**config.mk**
```make
export PLATFORM = asap7
export DESIGN_NAME = i_cache_refill_ctrl
export DESIGN_NICKNAME = d
export VERILOG_FILES = /design/src/rtl/i_cache_pkg.sv /design/src/rtl/i_refill_perf_cnt.sv /design/src/rtl/i_cache_refill_ctrl.sv
export SDC_FILE = /design/constraint.sdc
export NUM_CORES = 1
export LEC_CHECK = 0
export BUFFER_PORTS_ARGS = -buffer_cell BUFx4_ASAP7_75t_R
export CORE_MARGIN = 2
export CORE_UTILIZATION = 56
export CORNER = BC
export CTS_CLUSTER_SIZE = 12
export DETAILED_ROUTE_END_ITERATION = 12
export PLACE_DENSITY = 0.84
export RECOVER_POWER = 50
export SYNTH_ARGS = -nofsm -noshare
export SYNTH_HDL_FRONTEND = slang
export SYNTH_SLANG_ARGS = --single-unit
```
**constraint.sdc**
```tcl
# times in ps, capacitances in fF
create_clock -name clk -period 310 [get_ports clk]
set_clock_uncertainty 10 [all_clocks]
set_input_delay 62 -clock clk [delete_from_list [all_inputs] [get_ports clk]]
set_output_delay 62 -clock clk [all_outputs]
set_load 2 [all_outputs]
```
**src/rtl/i_cache_pkg.sv**
```systemverilog
// Shared types and constants for the I-cache refill controller.
package i_cache_pkg;

    typedef enum logic [2:0] {
        IDLE  = 3'd0,
        INVAL = 3'd1,
        REQ   = 3'd2,
        WAIT  = 3'd3,
        BOUND = 3'd4,
        BASE  = 3'd5,
        DONE  = 3'd6
    } refill_state_e;

    // Base value that makes the slice window empty (base above any bound).
    localparam logic [31:0] INVALID_BASE = 32'hFFFF_FFFF;

endpackage

```
**src/rtl/i_refill_perf_cnt.sv**
```systemverilog
// Saturating 32-bit event counter; only built when I_REFILL_PERF_EN is defined.
`ifdef I_REFILL_PERF_EN
module i_refill_perf_cnt (
    input  logic        clk,
    input  logic        rst,
    input  logic        inc,
    output logic [31:0] cnt
);

    logic [31:0] cnt_q;
    logic [31:0] cnt_d;

    // Increment on event, hold at all-ones.
    always_comb begin
        cnt_d = cnt_q;
        if (inc && (cnt_q != 32'hFFFF_FFFF)) begin
            cnt_d = cnt_q + 32'd1;
        end
    end

    // Counter register.
    always_ff @(posedge clk) begin
        if (rst) begin
            cnt_q <= '0;
        end else begin
            cnt_q <= cnt_d;
        end
    end

    assign cnt = cnt_q;

endmodule
`endif

```
**src/rtl/i_cache_refill_ctrl.sv**
```systemverilog
// I-cache refill sequencer: invalidate window, burst-read one aligned block,
// write it into the slice, then program bound and base.
// Optional feature macro: I_REFILL_PERF_EN (adds perf_miss_cnt / perf_stall_cnt).
module i_cache_refill_ctrl
    import i_cache_pkg::*;
#(
    parameter int unsigned CACHE_WORDS = 256,
    parameter int unsigned MEM_LAT_MAX = 64
) (
    input  logic        clk,
    input  logic        rst,
    input  logic [31:0] fetch_address,
    input  logic        i_cache_miss,
    output logic        cpu_stall,
    output logic        mem_req,
    output logic [31:0] mem_addr,
    input  logic        mem_gnt,
    input  logic        mem_rvalid,
    input  logic [31:0] mem_rdata,
    input  logic        mem_err,
    output logic        refill_enable,
    output logic [31:0] refill_address,
    output logic [31:0] refill_data,
    output logic [31:0] set_base_addr,
    output logic [31:0] set_bound_addr,
    output logic        base_addr_we,
    output logic        bound_addr_we,
    output logic        refill_error
`ifdef I_REFILL_PERF_EN
    ,
    output logic [31:0] perf_miss_cnt,
    output logic [31:0] perf_stall_cnt
`endif
);

    localparam int unsigned IDX_W      = $clog2(CACHE_WORDS);
    localparam int unsigned LINE_SHIFT = IDX_W + 2;
    localparam int unsigned WAIT_W     = $clog2(MEM_LAT_MAX + 1);
    localparam logic [31:0] LINE_MASK  = 32'((64'd1 << LINE_SHIFT) - 64'd1);
    localparam logic [31:0] BOUND_OFS  = 32'(CACHE_WORDS * 4 - 4);

    refill_state_e state_q, state_d;

    logic [31:0]       miss_addr_q, miss_addr_d;
    logic [IDX_W-1:0]  idx_q, idx_d;
    logic [WAIT_W-1:0] wait_cnt_q, wait_cnt_d;
    logic              refill_error_q, refill_error_d;
    logic              mem_req_q, mem_req_d;
    logic [31:0]       mem_addr_q, mem_addr_d;
    logic              refill_enable_q, refill_enable_d;
    logic [31:0]       refill_address_q, refill_address_d;
    logic [31:0]       refill_data_q, refill_data_d;
    logic [31:0]       set_base_q, set_base_d;
    logic [31:0]       set_bound_q, set_bound_d;
    logic              base_we_q, base_we_d;
    logic              bound_we_q, bound_we_d;

    logic [31:0] blk_base;
    logic [31:0] blk_bound;
    logic        miss_accept;
    logic        rsp_ok;
    logic        rsp_err;
    logic        timeout;
    logic        last_word;

    // Block window and per-cycle events.
    always_comb begin
        blk_base    = miss_addr_q & ~LINE_MASK;
        blk_bound   = blk_base + BOUND_OFS;
        miss_accept = (state_q == IDLE) && i_cache_miss;
        rsp_ok      = (state_q == WAIT) && mem_rvalid && !mem_err;
        rsp_err     = (state_q == WAIT) && mem_rvalid && mem_err;
        timeout     = (state_q == WAIT) && !mem_rvalid &&
                      (wait_cnt_q == WAIT_W'(MEM_LAT_MAX - 1));
        last_word   = (idx_q == IDX_W'(CACHE_WORDS - 1));
    end

    assign cpu_stall = (state_q != IDLE) || ((state_q == IDLE) && i_cache_miss);

    // State register.
    always_ff @(posedge clk) begin
        if (rst) begin
            state_q <= IDLE;
        end else begin
            state_q <= state_d;
        end
    end

    // Next-state logic.
    always_comb begin
        state_d = state_q;
        unique case (state_q)
            IDLE:  if (i_cache_miss) state_d = INVAL;
            INVAL: state_d = REQ;
            REQ:   if (mem_gnt) state_d = WAIT;
            WAIT: begin
                if (rsp_ok) begin
                    state_d = last_word ? BOUND : REQ;
                end else if (rsp_err || timeout) begin
                    state_d = IDLE;
                end
            end
            BOUND: state_d = BASE;
            BASE:  state_d = DONE;
            DONE:  state_d = IDLE;
            default: state_d = IDLE;
        endcase
    end

    // Output logic: next values of the registered outputs.
    always_comb begin
        mem_req_d        = (state_d == REQ);
        mem_addr_d       = '0;
        refill_enable_d  = rsp_ok;
        refill_address_d = '0;
        refill_data_d    = '0;
        base_we_d        = 1'b0;
        bound_we_d       = 1'b0;
        set_base_d       = set_base_q;
        set_bound_d      = set_bound_q;
        if (state_d == REQ) begin
            mem_addr_d = blk_base + 32'({idx_d, 2'b00});
        end
        if (rsp_ok) begin
            refill_address_d = 32'(idx_q);
            refill_data_d    = mem_rdata;
        end
        // Window writes trail their state by one cycle so they never overlap the last slot write.
        if (state_q == INVAL) begin
            base_we_d  = 1'b1;
            set_base_d = INVALID_BASE;
        end else if (state_q == BOUND) begin
            bound_we_d  = 1'b1;
            set_bound_d = blk_bound;
        end else if (state_q == BASE) begin
            base_we_d  = 1'b1;
            set_base_d = blk_base;
        end
    end

    // Datapath next values: miss address, word index, latency counter, sticky error.
    always_comb begin
        miss_addr_d    = miss_addr_q;
        idx_d          = idx_q;
        refill_error_d = refill_error_q;
        wait_cnt_d     = (state_q == WAIT) ? (wait_cnt_q + WAIT_W'(1)) : '0;
        if (miss_accept) begin
            miss_addr_d    = fetch_address;
            idx_d          = '0;
            refill_error_d = 1'b0;
        end
        if (rsp_ok) begin
            idx_d = idx_q + IDX_W'(1);
        end
        if (rsp_err || timeout) begin
            refill_error_d = 1'b1;
        end
    end

    // Datapath and output registers.
    always_ff @(posedge clk) begin
        if (rst) begin
            miss_addr_q      <= '0;
            idx_q            <= '0;
            wait_cnt_q       <= '0;
            refill_error_q   <= 1'b0;
            mem_req_q        <= 1'b0;
            mem_addr_q       <= '0;
            refill_enable_q  <= 1'b0;
            refill_address_q <= '0;
            refill_data_q    <= '0;
            set_base_q       <= '0;
            set_bound_q      <= '0;
            base_we_q        <= 1'b0;
            bound_we_q       <= 1'b0;
        end else begin
            miss_addr_q      <= miss_addr_d;
            idx_q            <= idx_d;
            wait_cnt_q       <= wait_cnt_d;
            refill_error_q   <= refill_error_d;
            mem_req_q        <= mem_req_d;
            mem_addr_q       <= mem_addr_d;
            refill_enable_q  <= refill_enable_d;
            refill_address_q <= refill_address_d;
            refill_data_q    <= refill_data_d;
            set_base_q       <= set_base_d;
            set_bound_q      <= set_bound_d;
            base_we_q        <= base_we_d;
            bound_we_q       <= bound_we_d;
        end
    end

    assign mem_req        = mem_req_q;
    assign mem_addr       = mem_addr_q;
    assign refill_enable  = refill_enable_q;
    assign refill_address = refill_address_q;
    assign refill_data    = refill_data_q;
    assign set_base_addr  = set_base_q;
    assign set_bound_addr = set_bound_q;
    assign base_addr_we   = base_we_q;
    assign bound_addr_we  = bound_we_q;
    assign refill_error   = refill_error_q;

`ifdef I_REFILL_PERF_EN
    // Miss and stall performance counters.
    i_refill_perf_cnt u_perf_miss (
        .clk (clk),
        .rst (rst),
        .inc (miss_accept),
        .cnt (perf_miss_cnt)
    );

    i_refill_perf_cnt u_perf_stall (
        .clk (clk),
        .rst (rst),
        .inc (cpu_stall),
        .cnt (perf_stall_cnt)
    );
`endif

endmodule
```
* Word level (Yosys, flattened, before mapping) *
Index checks and enable logic that the tools add are counted.

storage, ports and cells
  bits in registers = 215
  memory bits (writable) = 0
  bits in latches = 0
  bits in read-only memories = 0
  memories kept = 0
  input port bits = 70
  output and inout port bits = 166
  word-level logic and storage cells = 69

operators by class
  bitwise operators = 4
  equality and inequality tests = 9
  mux-type cells = 17
  $add $sub $neg = 4
  multiply operators = 0
  reductions and logical operators = 20
  div/mod/pow operators = 0
  magnitude comparators = 0
  shifts and indexed selects = 0

operators by type and width
  operator                number
  $mux 32                 3
  $add 32x10->32          1
  $add 32x10->32 const B  1
  $pmux 3 s6              1
  $mux 8                  2
  $mux 3                  5
  $eq 3x2->1 const B      3
  $add 8x1->8 const B     1
  $eq 8x8->1 const B      1
  $reduce_or 2->1         4
  $add 7x1->7 const B     1
  $eq 7x6->1 const B      1
  $eq 3x3->1 const B      2
  $logic_and 1x1->1       6
  $mux 1                  6
  $not 1->1               4
  $reduce_and 2->1        2
  $reduce_bool 2->1       2
  $eq 3x1->1 const B      1
  $logic_not 3->1         1
  $reduce_bool 3->1       1
  $logic_not 1->1         2
  $logic_or 1x1->1        2
  $ne 2x2->1 const B      1

* Depth between registers and ports, before layout *
Gate-level depths: netlist (run 1).

  depth in word-level cells = 10
  mapped depth = 7
  mapped depth without buffers = 5

* Worst setup path before layout (run 1) *
Ideal clock, no wire load.

  path kind = input to register
  start point = in mem_err
  end point = reg mem_addr_q[10] (netlist: mem_addr[10])
  library setup time = 15.2 ps
  cell stages on the path = 6
  path slack = 103.4 ps
  arrival = 181.4 ps
  required time = 284.8 ps
  cells stage by stage = INVx1 AND4x2 AO221x1 OA21x2 BUFx3 AND3x2

on the way
  cells in the longest elaborated chain, start to end = 8
  elaborated cells between the ends (all ways) = 12
  those cells by class = add/sub (1); eq/ne (1); mux (4); bitwise (1); reduce/logical (5)

ends and longest elaborated chain
  item                                                                    line                        source
  from (decl)                                                             i_cache_refill_ctrl.sv:20   input logic mem_err,
  parallel branches: the longest is 8 deep, another holds $add 32x10->32  n/a
  to (signal assigned)                                                    i_cache_refill_ctrl.sv:182  mem_addr_q <= mem_addr_d;
  to (decl)                                                               i_cache_refill_ctrl.sv:49   logic [31:0] mem_addr_q, mem_addr_d;

Parallel ways; which one is timed is not known.
A chain may end at the register's enable or synchronous reset.

* Final worst setup path (run 1) *
  start point = reg state_q[1]
  end point = out cpu_stall

on the way
  cells in the longest elaborated chain, start to end = 3
  elaborated cells between the ends (all ways) = 4
  those cells by class = reduce/logical (4)

ends and longest elaborated chain
  item                    line                       source
  from (decl)             i_cache_refill_ctrl.sv:42  refill_state_e state_q, state_d;
  from (signal assigned)  i_cache_refill_ctrl.sv:85  state_q <= state_d;
  $logic_not 3->1         i_cache_refill_ctrl.sv:78  assign cpu_stall = (state_q != IDLE) || ((state_q == IDLE) && i_cache_miss);
  $logic_and 1x1->1       i_cache_refill_ctrl.sv:78
  $logic_or 1x1->1 (*)    i_cache_refill_ctrl.sv:78
  to (decl)               i_cache_refill_ctrl.sv:14  output logic cpu_stall,

Every way passes the cells marked *; elsewhere a longest branch is shown, timed or not.

==> flow_metrics.tcl, run 1 <==
set metrics [dict create \
    path_max_fanout 25 \
    nFillCells 757 \
    avgRoutedWirePerCell_um 2.174 \
    post-route-period-util_pct 95.04 \
    io_buffer_count 197 \
    clk_pin_slew_ps 12 \
    grt_max_degree 58 \
    yosysMostFrequentCell "INVx1" \
    max-vdd-ir-drop_uv 5528 \
    maxSlewHeadroom_pct 61.05 \
    end_kind "output pin" \
    timing.setup.tns_ps 0 \
    finalNetCount 938 \
    routedLengthm2_um 704 \
    drc_errors 0 \
    crit_type "flop to output pin" \
    drtIter0Drc 128 \
    cts_resized 0 \
    yosys_warnings 1 \
    gp_congestion 0.5382 \
    vias 6267 \
    synth_area_leaders "DFFHQNx1 (52%), INVx1 (8.8%), OA211x2 (6.0%)" \
    wirelength_um 2113 \
    drv_slew 0 \
    place_inst 941 \
    die_x_um 16.66 \
    core_um2 156.3 \
    start_kind "flop" \
    worstMarginPinSlew_ps 124.6 \
    grt.total_usage_pct 9.126 \
    synth_area_um2 89.74 \
    die-area_um2 277.5 \
    cts_setup_buffers 0 \
    synth_cell_types 37 \
    drv_cap 0 \
    pwr-share-seq_pct 45.1 \
    grt_pass1_vias 5913 \
    clkSinkCount 161 \
    synth_seq_cells 161 \
    intPower_mw 1.447 \
    io-pin-count 236 \
    n_antenna_cell 0 \
    syn_area_per_cell_um2 0.1286 \
    vias_per_cell 6.448 \
    fp-row-count 46 \
    m4_wirelength_um 300 \
    clkPwrFrac_pct 43.6 \
    grt_pass1_wl_um 3221 \
    gr-total-overflow 0 \
    share_comb_of_total_power_pct 11.2 \
    cts_root_buf "BUFx4" \
    htree_num_levels 4 \
    cts_buffer_depth 2 \
    period_needed_ps 294.6 \
    die_h_um 16.66 \
    worstPathArrival_ps 223 \
    hp-class "input port to flop" \
    cts_tree "built" \
    min_path_cells 2 \
    initial_core_util_pct 57.43 \
    drt-pass1-iter-count 4 \
    dp_hpwl_um 1599 \
    setup_viol 0 \
    fin_cells 972 \
    timing.fmax_mhz 3394 \
    synthCells 698 \
    m3_length_um 967 \
    dpl_worst_slack_ps 46.65 \
    hold_viol 0 \
    ctsHoldBuffers 0 \
    insertion_delay_ps 64 \
    layout_setup_ws_ps 15.39 \
    worst-endpoint-required_ps 238 \
    ant_nets 0 \
    p_per_area_mw_per_mm2 16370 \
    multi_input_comb_area_um2 28.55 \
    netlist_top_cells_count "INVx1 (181), DFFHQNx1 (161), BUFx2 (69), OA211x2 (46), AND2x2 (45)" \
    status "complete, no violations" \
    synthFlopType "DFFHQNx1" \
    synth_top_cell_area_share_pct 52.32 \
    synth.largest_area_cell "DFFHQNx1" \
    drive_above_1_share_pct 45.23 \
    seq_area_um2 46.95 \
    syn2layout_area_growth_pct 26.99 \
    synthArstFlopShare_pct 0 \
    switching_power_mw 0.4182 \
    swShare_pct 22.42 \
    r2r_cells 5 \
    p_leak_nw 75.72 \
    cts_buffers 17 \
    rsz0062_at_grt "false" \
    synth_seq_area_share_pct 52.32 \
]
[cell type report]
class                           count  area share [%]
Inverter                          182           7.024
Clock inverter                      3          0.2559
Timing Repair Buffer              203           18.07
Tap cell                           92           2.354
Multi-Input combinational cell    275           25.05
Tie cell                           28           1.075
Clock buffer                       28           4.977
Sequential cell                   161           41.20
[metrics by stage]
step	total power [mW]	util, %	area [um^2]	hold WS [ps]
after CTS	1.870	72.97	114.0	6.524
final	1.865	72.92	114.0	6.815
after floorplan	1.016	-	90.92	29.18
after global placement	1.072	69.15	108.1	30.68
after detailed placement	1.075	69.15	108.1	30.88
after global routing	1.902	72.92	114.0	3.074
[state kept, by name (all words and copies together), names as in the netlist]
| signal | flops |
|---|---|
| refill_data | 32 |
| miss_addr_q | 22 |
| idx_q | 8 |
| bound_addr_we | 1 |
| state_q | 3 |
| mem_addr | 30 |
| set_bound_addr | 23 |
| set_base_addr | 23 |
| refill_address | 8 |
| mem_req | 1 |
| refill_error | 1 |
| wait_cnt_q | 7 |
| base_addr_we | 1 |
| refill_enable | 1 |
[cell families (layout without fill, tap and decap cells)]
kind of cell           count (synthesis)  in the layout  share of synthesized area, %
XOR/XNOR                               3              3                        0.5361
flip-flops                           161            161                         52.32
buffers and inverters                261            416                         15.79
other                                  1             28                       0.04874
AND/OR/NAND/NOR                      185            185                         19.45
AO/OA/AOI/OAI                         87             87                         11.86
[power groups by stage]
stage	Clock (mW)	Combinational (mW)	Sequential [mW]
5_1_grt	0.840	0.219	0.843
4_1_cts	0.817	0.210	0.842
3_3_place_gp	0	0.207	0.865
2_1_floorplan	0	0.152	0.864
6_report	0.813	0.210	0.842
3_5_place_dp	0	0.209	0.866
[worst paths after layout]
| path | startpoint | end | slack, ps |
|---|---|---|---|
| worst max-delay path | state_q[1]$_SDFF_PP0_ | cpu_stall | 15 |
| worst min-delay path | mem_rdata[31] | refill_data[31]$_SDFF_PP0_ | 7 |
| worst max register to register | state_q[0]$_SDFF_PP0_ | mem_addr[28]$_SDFF_PP0_ | 66 |
| worst min register to register | set_base_addr[9]$_SDFFE_PP0P_ | set_base_addr[9]$_SDFFE_PP0P_ | 32 |
[critical path: stages, from the launching register on]
cell and delay [ps]:
DFFHQNx1 45, BUFx3 25, NAND2x1 10, BUFx3 30
OR3x1 25, BUFx4 20
[metal layers]
layer	global-route usage, %	vias up	share of wire, %
M7	0	-	0
M3	17.40	503	46
M4	5.159	144	14
M6	0	0	0
M5	4.167	0	6.6
M2	18.10	3173	33
M1	-	2447	-
[layout by cell type, fill, tap and decap left out, types with 8 or more instances in the layout]
cell      instances
AND3x2           29
OR3x1            33
INVx1           181
BUFx10           16
TIELOx1          28
DFFHQNx1        161
AND3x1           10
AND2x2           45
BUFx4           197
NOR2x1           11
AO21x1            9
NAND2x1           8
AO221x1          23
OA211x2          46
OR2x2            25
Note: power is estimated with default switching activity, not from simulation.
==> inputs of run 2 (changes only) <==
--- a/config.mk
+++ b/config.mk
@@ -6,7 +6,7 @@
 export NUM_CORES = 1
 export LEC_CHECK = 0
 export BUFFER_PORTS_ARGS = -buffer_cell BUFx4_ASAP7_75t_R
-export CORE_MARGIN = 2
+export CORE_MARGIN = 1.5
 export CORE_UTILIZATION = 56
 export CORNER = BC
 export CTS_CLUSTER_SIZE = 12
==> flow_metrics.tcl, run 2 (synthesized netlist as in run 1, its figures left out) <==
set metrics [dict create \
    drtIter0Drc 153 \
    wirelength_um 1992 \
    rsz0062_at_grt "false" \
    end_kind "output pin" \
    cts_setup_buffers 0 \
    die_x_um 15.66 \
    maxSlewHeadroom_pct 59.54 \
    setup_viol 0 \
    drv_slew 0 \
    core_um2 156.9 \
    worstPathArrival_ps 225 \
    r2r_slack_ps 52 \
    p_per_area_mw_per_mm2 17010 \
    vias 6257 \
    timing.hold.ws_ps 6.835 \
    final_common_cell "BUFx4" \
    largest_reg_flops 32 \
    period_needed_ps 297.4 \
    nFillCells 735 \
    worstMarginPinSlew_ps 129.5 \
    worst-endpoint-required_ps 238 \
    grt_max_degree 58 \
    p_leak_nw 76.83 \
    status "complete, no violations" \
    vias_per_cell 6.417 \
    io-pin-count 236 \
    post-route-period-util_pct 95.92 \
    fp-row-count 46 \
    cts_resized 0 \
    timing.setup.tns_ps 0 \
    critPathLaunch "state_q[1]$_SDFF_PP0_" \
    n_antenna_cell 0 \
    max-vdd-ir-drop_uv 5516 \
    reg2reg_to "refill_data[0]$_SDFF_PP0_" \
    ctsHoldBuffers 0 \
    syn2layout_area_growth_pct 28.58 \
    initial_core_util_pct 57.18 \
    path_max_fanout 25 \
    drive_above_1_share_pct 45.30 \
    grt.total_usage_pct 9.905 \
    cts_tree "built" \
    io_buffer_count 197 \
    start_kind "flop" \
    gp_congestion 0.5539 \
    r2r_cells 6 \
    drt-pass1-iter-count 4 \
    grt_pass1_vias 6019 \
    total_power_mw 1.963 \
    reg2reg_from "state_q[2]$_SDFF_PP0_" \
    crit_type "flop to output pin" \
    finalNetCount 940 \
    gr-total-overflow 0 \
    hold_viol 0 \
    avgRoutedWirePerCell_um 2.043 \
    dp_hpwl_um 1476 \
    ant_nets 0 \
    cts_root_buf "BUFx4" \
    die_h_um 15.66 \
    grt_pass1_wl_um 3098 \
    layout_common_cells "BUFx4 (197), INVx1 (181), DFFHQNx1 (161)" \
    timing.fmax_mhz 3363 \
    cts_buffers 17 \
    clkSinkCount 161 \
    htree_num_levels 4 \
    die-area_um2 245.2 \
    clk_pin_slew_ps 14 \
    worstSetupEndpoint "cpu_stall" \
    drc_errors 0 \
    hp-class "input port to flop" \
    insertion_delay_ps 63 \
    drv_cap 0 \
    cts_buffer_depth 2 \
]
[run 2: cell types whose count changed in the layout (fill, tap and decap cells not counted), sizes merged]
cell / previous run / this run
INV: 185 / 188
BUF: 231 / 229
CKINVDC: 0 / 2
[run 2: worst min-delay path by stage]
stage                                             start                            end  slack, ps  cells after the start
after floorplan           set_base_addr[9]$_SDFFE_PP0P_  set_base_addr[9]$_SDFFE_PP0P_         29                      1
after global placement    set_base_addr[9]$_SDFFE_PP0P_  set_base_addr[9]$_SDFFE_PP0P_         31                      1
after detailed placement  set_base_addr[9]$_SDFFE_PP0P_  set_base_addr[9]$_SDFFE_PP0P_         31                      1
after CTS                                 mem_rdata[31]     refill_data[31]$_SDFF_PP0_          6                      2
after global routing                      mem_rdata[31]     refill_data[31]$_SDFF_PP0_          3                      2
final                                     mem_rdata[31]     refill_data[31]$_SDFF_PP0_          7                      2
[run 2: area by class of cell]
cell class | count | area [um^2] | area share (%)
Clock buffer | 24 | 6.022 | 5.219
Clock inverter | 8 | 1.225 | 1.061
Inverter | 182 | 8.004 | 6.937
Multi-Input combinational cell | 275 | 28.53 | 24.73
Sequential cell | 161 | 46.95 | 40.69
Tap cell | 92 | 2.683 | 2.325
Tie cell | 28 | 1.225 | 1.061
Timing Repair Buffer | 205 | 20.75 | 17.98
[run 2: critical path: stages (launching register included)]
cell	delay [ps]
DFFHQNx1	49
BUFx3	25
NAND2x1	9
BUFx3	30
OR3x1	27
BUFx4	20
[run 2: per-stage QoR]
step | utilization, % | instance area [um^2] | std cells | worst slack, ps
detailed placement | 68.97 | 108.2 | 943 | 46.47
floorplan | - | 90.92 | 725 | 103.4
finish | 73.52 | 115.4 | 975 | 12.64
CTS | 73.59 | 115.5 | 975 | 11.58
global route | 73.52 | 115.4 | 975 | 2.369
global placement | 68.97 | 108.2 | 943 | 48.39
[run 2: layer usage]
| metal | GRT usage [%] | vias up | wire [um] |
|---|---|---|---|
| M2 | 20.85 | 3190 | 679 |
| M3 | 19.19 | 483 | 937 |
| M6 | 0 | 0 | 0 |
| M1 | - | 2452 | - |
| M4 | 4.842 | 132 | 264 |
| M5 | 3.619 | 0 | 109 |
| M7 | 0 | - | 0 |
[run 2: power by group]
part	switching [mW]	internal (mW)	total (mW)
Combinational	0.103	0.106	0.209
Clock	0.331	0.581	0.912
Sequential	0.0157	0.826	0.841
==> inputs of run 3 (changes only) <==
--- a/config.mk
+++ b/config.mk
@@ -5,7 +5,7 @@
 export SDC_FILE = /design/constraint.sdc
 export NUM_CORES = 1
 export LEC_CHECK = 0
-export BUFFER_PORTS_ARGS = -buffer_cell BUFx4_ASAP7_75t_R
+export BUFFER_PORTS_ARGS = -buffer_cell BUFx2_ASAP7_75t_R
 export CORE_MARGIN = 1.5
 export CORE_UTILIZATION = 56
 export CORNER = BC
==> flow_metrics.tcl, run 3 (synthesized netlist as in run 1, its figures left out) <==
set metrics [dict create \
    worst-endpoint-required_ps 238 \
    swShare_pct 23.10 \
    m4_wirelength_um 233 \
    timing.fmax_mhz 3435 \
    die_h_um 15.66 \
    end_kind "output pin" \
    status "complete, no violations" \
    cts_buffers 17 \
    layout_common_cells "BUFx2 (226), INVx1 (181), DFFHQNx1 (161)" \
    intPower_mw 1.503 \
    drt-pass1-iter-count 4 \
    placed_area_um2 102.4 \
    share_comb_of_total_power_pct 9.8 \
    clk_pin_slew_ps 13 \
    dpl_worst_slack_ps 48.47 \
    layout_setup_ws_ps 18.89 \
    design_area_um2 111.7 \
    io_buffer_count 197 \
    n_antenna_cell 0 \
    die_x_um 15.66 \
    die-area_um2 245.2 \
    start_kind "flop" \
    timing.setup.tns_ps 0 \
    gp_congestion 0.5570 \
    r2r_slack_ps 44 \
    place_inst 942 \
    total_power_mw 1.954 \
    hp-start "mem_rdata[24]" \
    timing.hold.ws_ps 3.054 \
    hp-class "input port to flop" \
    gr-total-overflow 0 \
    switching_power_mw 0.4514 \
    cts_setup_buffers 0 \
    drive_above_1_share_pct 46.92 \
    hold_viol 0 \
    vias_per_cell 6.231 \
    grt.total_usage_pct 9.146 \
    drv_slew 0 \
    htree_num_levels 4 \
    syn2layout_area_growth_pct 24.44 \
    wirelength_um 1943 \
    drtIter0Drc 139 \
    nFillCells 728 \
    routedLengthm2_um 717 \
    cts_root_buf "BUFx4" \
    drc_errors 0 \
    setup_viol 0 \
    m3_length_um 867 \
    p_leak_nw 70.99 \
    initial_core_util_pct 57.18 \
    pwr-share-seq_pct 43.1 \
    max-vdd-ir-drop_uv 5417 \
    post-route-period-util_pct 93.91 \
    vias 6243 \
    maxSlewHeadroom_pct 59.87 \
    worstMarginPinSlew_ps 128.4 \
    io-pin-count 236 \
    avgRoutedWirePerCell_um 1.939 \
    crit_type "flop to output pin" \
    period_needed_ps 291.1 \
    final_util_pct 71.15 \
    r2r_cells 5 \
    path_max_fanout 15 \
    grt_max_degree 58 \
    ant_nets 0 \
    min_path_cells 2 \
    clkSinkCount 161 \
    final_common_cell "BUFx2" \
    cts_tree "built" \
    core_um2 156.9 \
    reg2reg_to "mem_addr[29]$_SDFF_PP0_" \
    dp_hpwl_um 1384 \
    grt_pass1_wl_um 2843 \
    fin_cells 1002 \
    drv_cap 0 \
    whs_endpoint "refill_data[24]$_SDFF_PP0_" \
    worstPathArrival_ps 219 \
    p_per_area_mw_per_mm2 17500 \
    cts_buffer_depth 2 \
    grt_pass1_vias 5476 \
    insertion_delay_ps 62 \
    fp-row-count 46 \
    rsz0062_at_grt "false" \
    finalNetCount 967 \
    largest_reg_flops 32 \
    clkPwrFrac_pct 47.1 \
    reg2reg_from "state_q[1]$_SDFF_PP0_" \
    cts_resized 0 \
]
## run 3: cell type report
cell class	instances	area (um^2)	area share, %
tap	92	2.683	2.402
clock buffer	25	6.138	5.497
multi-input combinational	275	28.49	25.51
tie	28	1.225	1.097
sequential	161	46.95	42.04
clock inverter	7	1.181	1.058
timing repair buffer	232	17.00	15.22
inverter	182	8.004	7.168
## run 3: per-layer routing
metal,share of wire (%),vias to the layer above,GRT usage [%]
M7,0,-,0
M6,0,0,0
M5,6.4,0,4.001
M4,12,134,4.153
M3,45,490,16.64
M2,37,3113,20.26
M1,-,2506,-
## run 3: worst max-delay path by stage
| stage | from | end | slack [ps] | cells past startpoint |
|---|---|---|---|---|
| 2_1_floorplan | mem_err | mem_addr[10]$_SDFF_PP0_ | 103 | 6 |
| 3_3_place_gp | mem_err | mem_addr[2]$_SDFF_PP0_ | 48 | 6 |
| 3_5_place_dp | mem_err | mem_addr[2]$_SDFF_PP0_ | 48 | 6 |
| 4_1_cts | state_q[1]$_SDFF_PP0_ | cpu_stall | 20 | 4 |
| 5_1_grt | state_q[1]$_SDFF_PP0_ | cpu_stall | 12 | 4 |
| 6_report | state_q[1]$_SDFF_PP0_ | cpu_stall | 19 | 4 |
## run 3: power by group through the flow
| stage | Sequential, mW | Combinational (mW) | Clock [mW] |
|---|---|---|---|
| 2_1_floorplan | 0.864 | 0.152 | 0 |
| 3_3_place_gp | 0.867 | 0.182 | 0 |
| 3_5_place_dp | 0.867 | 0.183 | 0 |
| 4_1_cts | 0.843 | 0.184 | 0.926 |
| 5_1_grt | 0.843 | 0.201 | 0.950 |
| 6_report | 0.843 | 0.191 | 0.920 |
## run 3: what timing repair did
action                                 4_1_cts  5_1_grt
setup endpoints to repair                    0        0
endpoints found under the hold margin        0       28
hold buffers                                 0       28
## run 3: worst max-delay path, stage by stage (launching register included)
cell and delay [ps]:
DFFHQNx1 70, NAND2x1 15, BUFx3 27, OR3x1 25, BUFx2 17
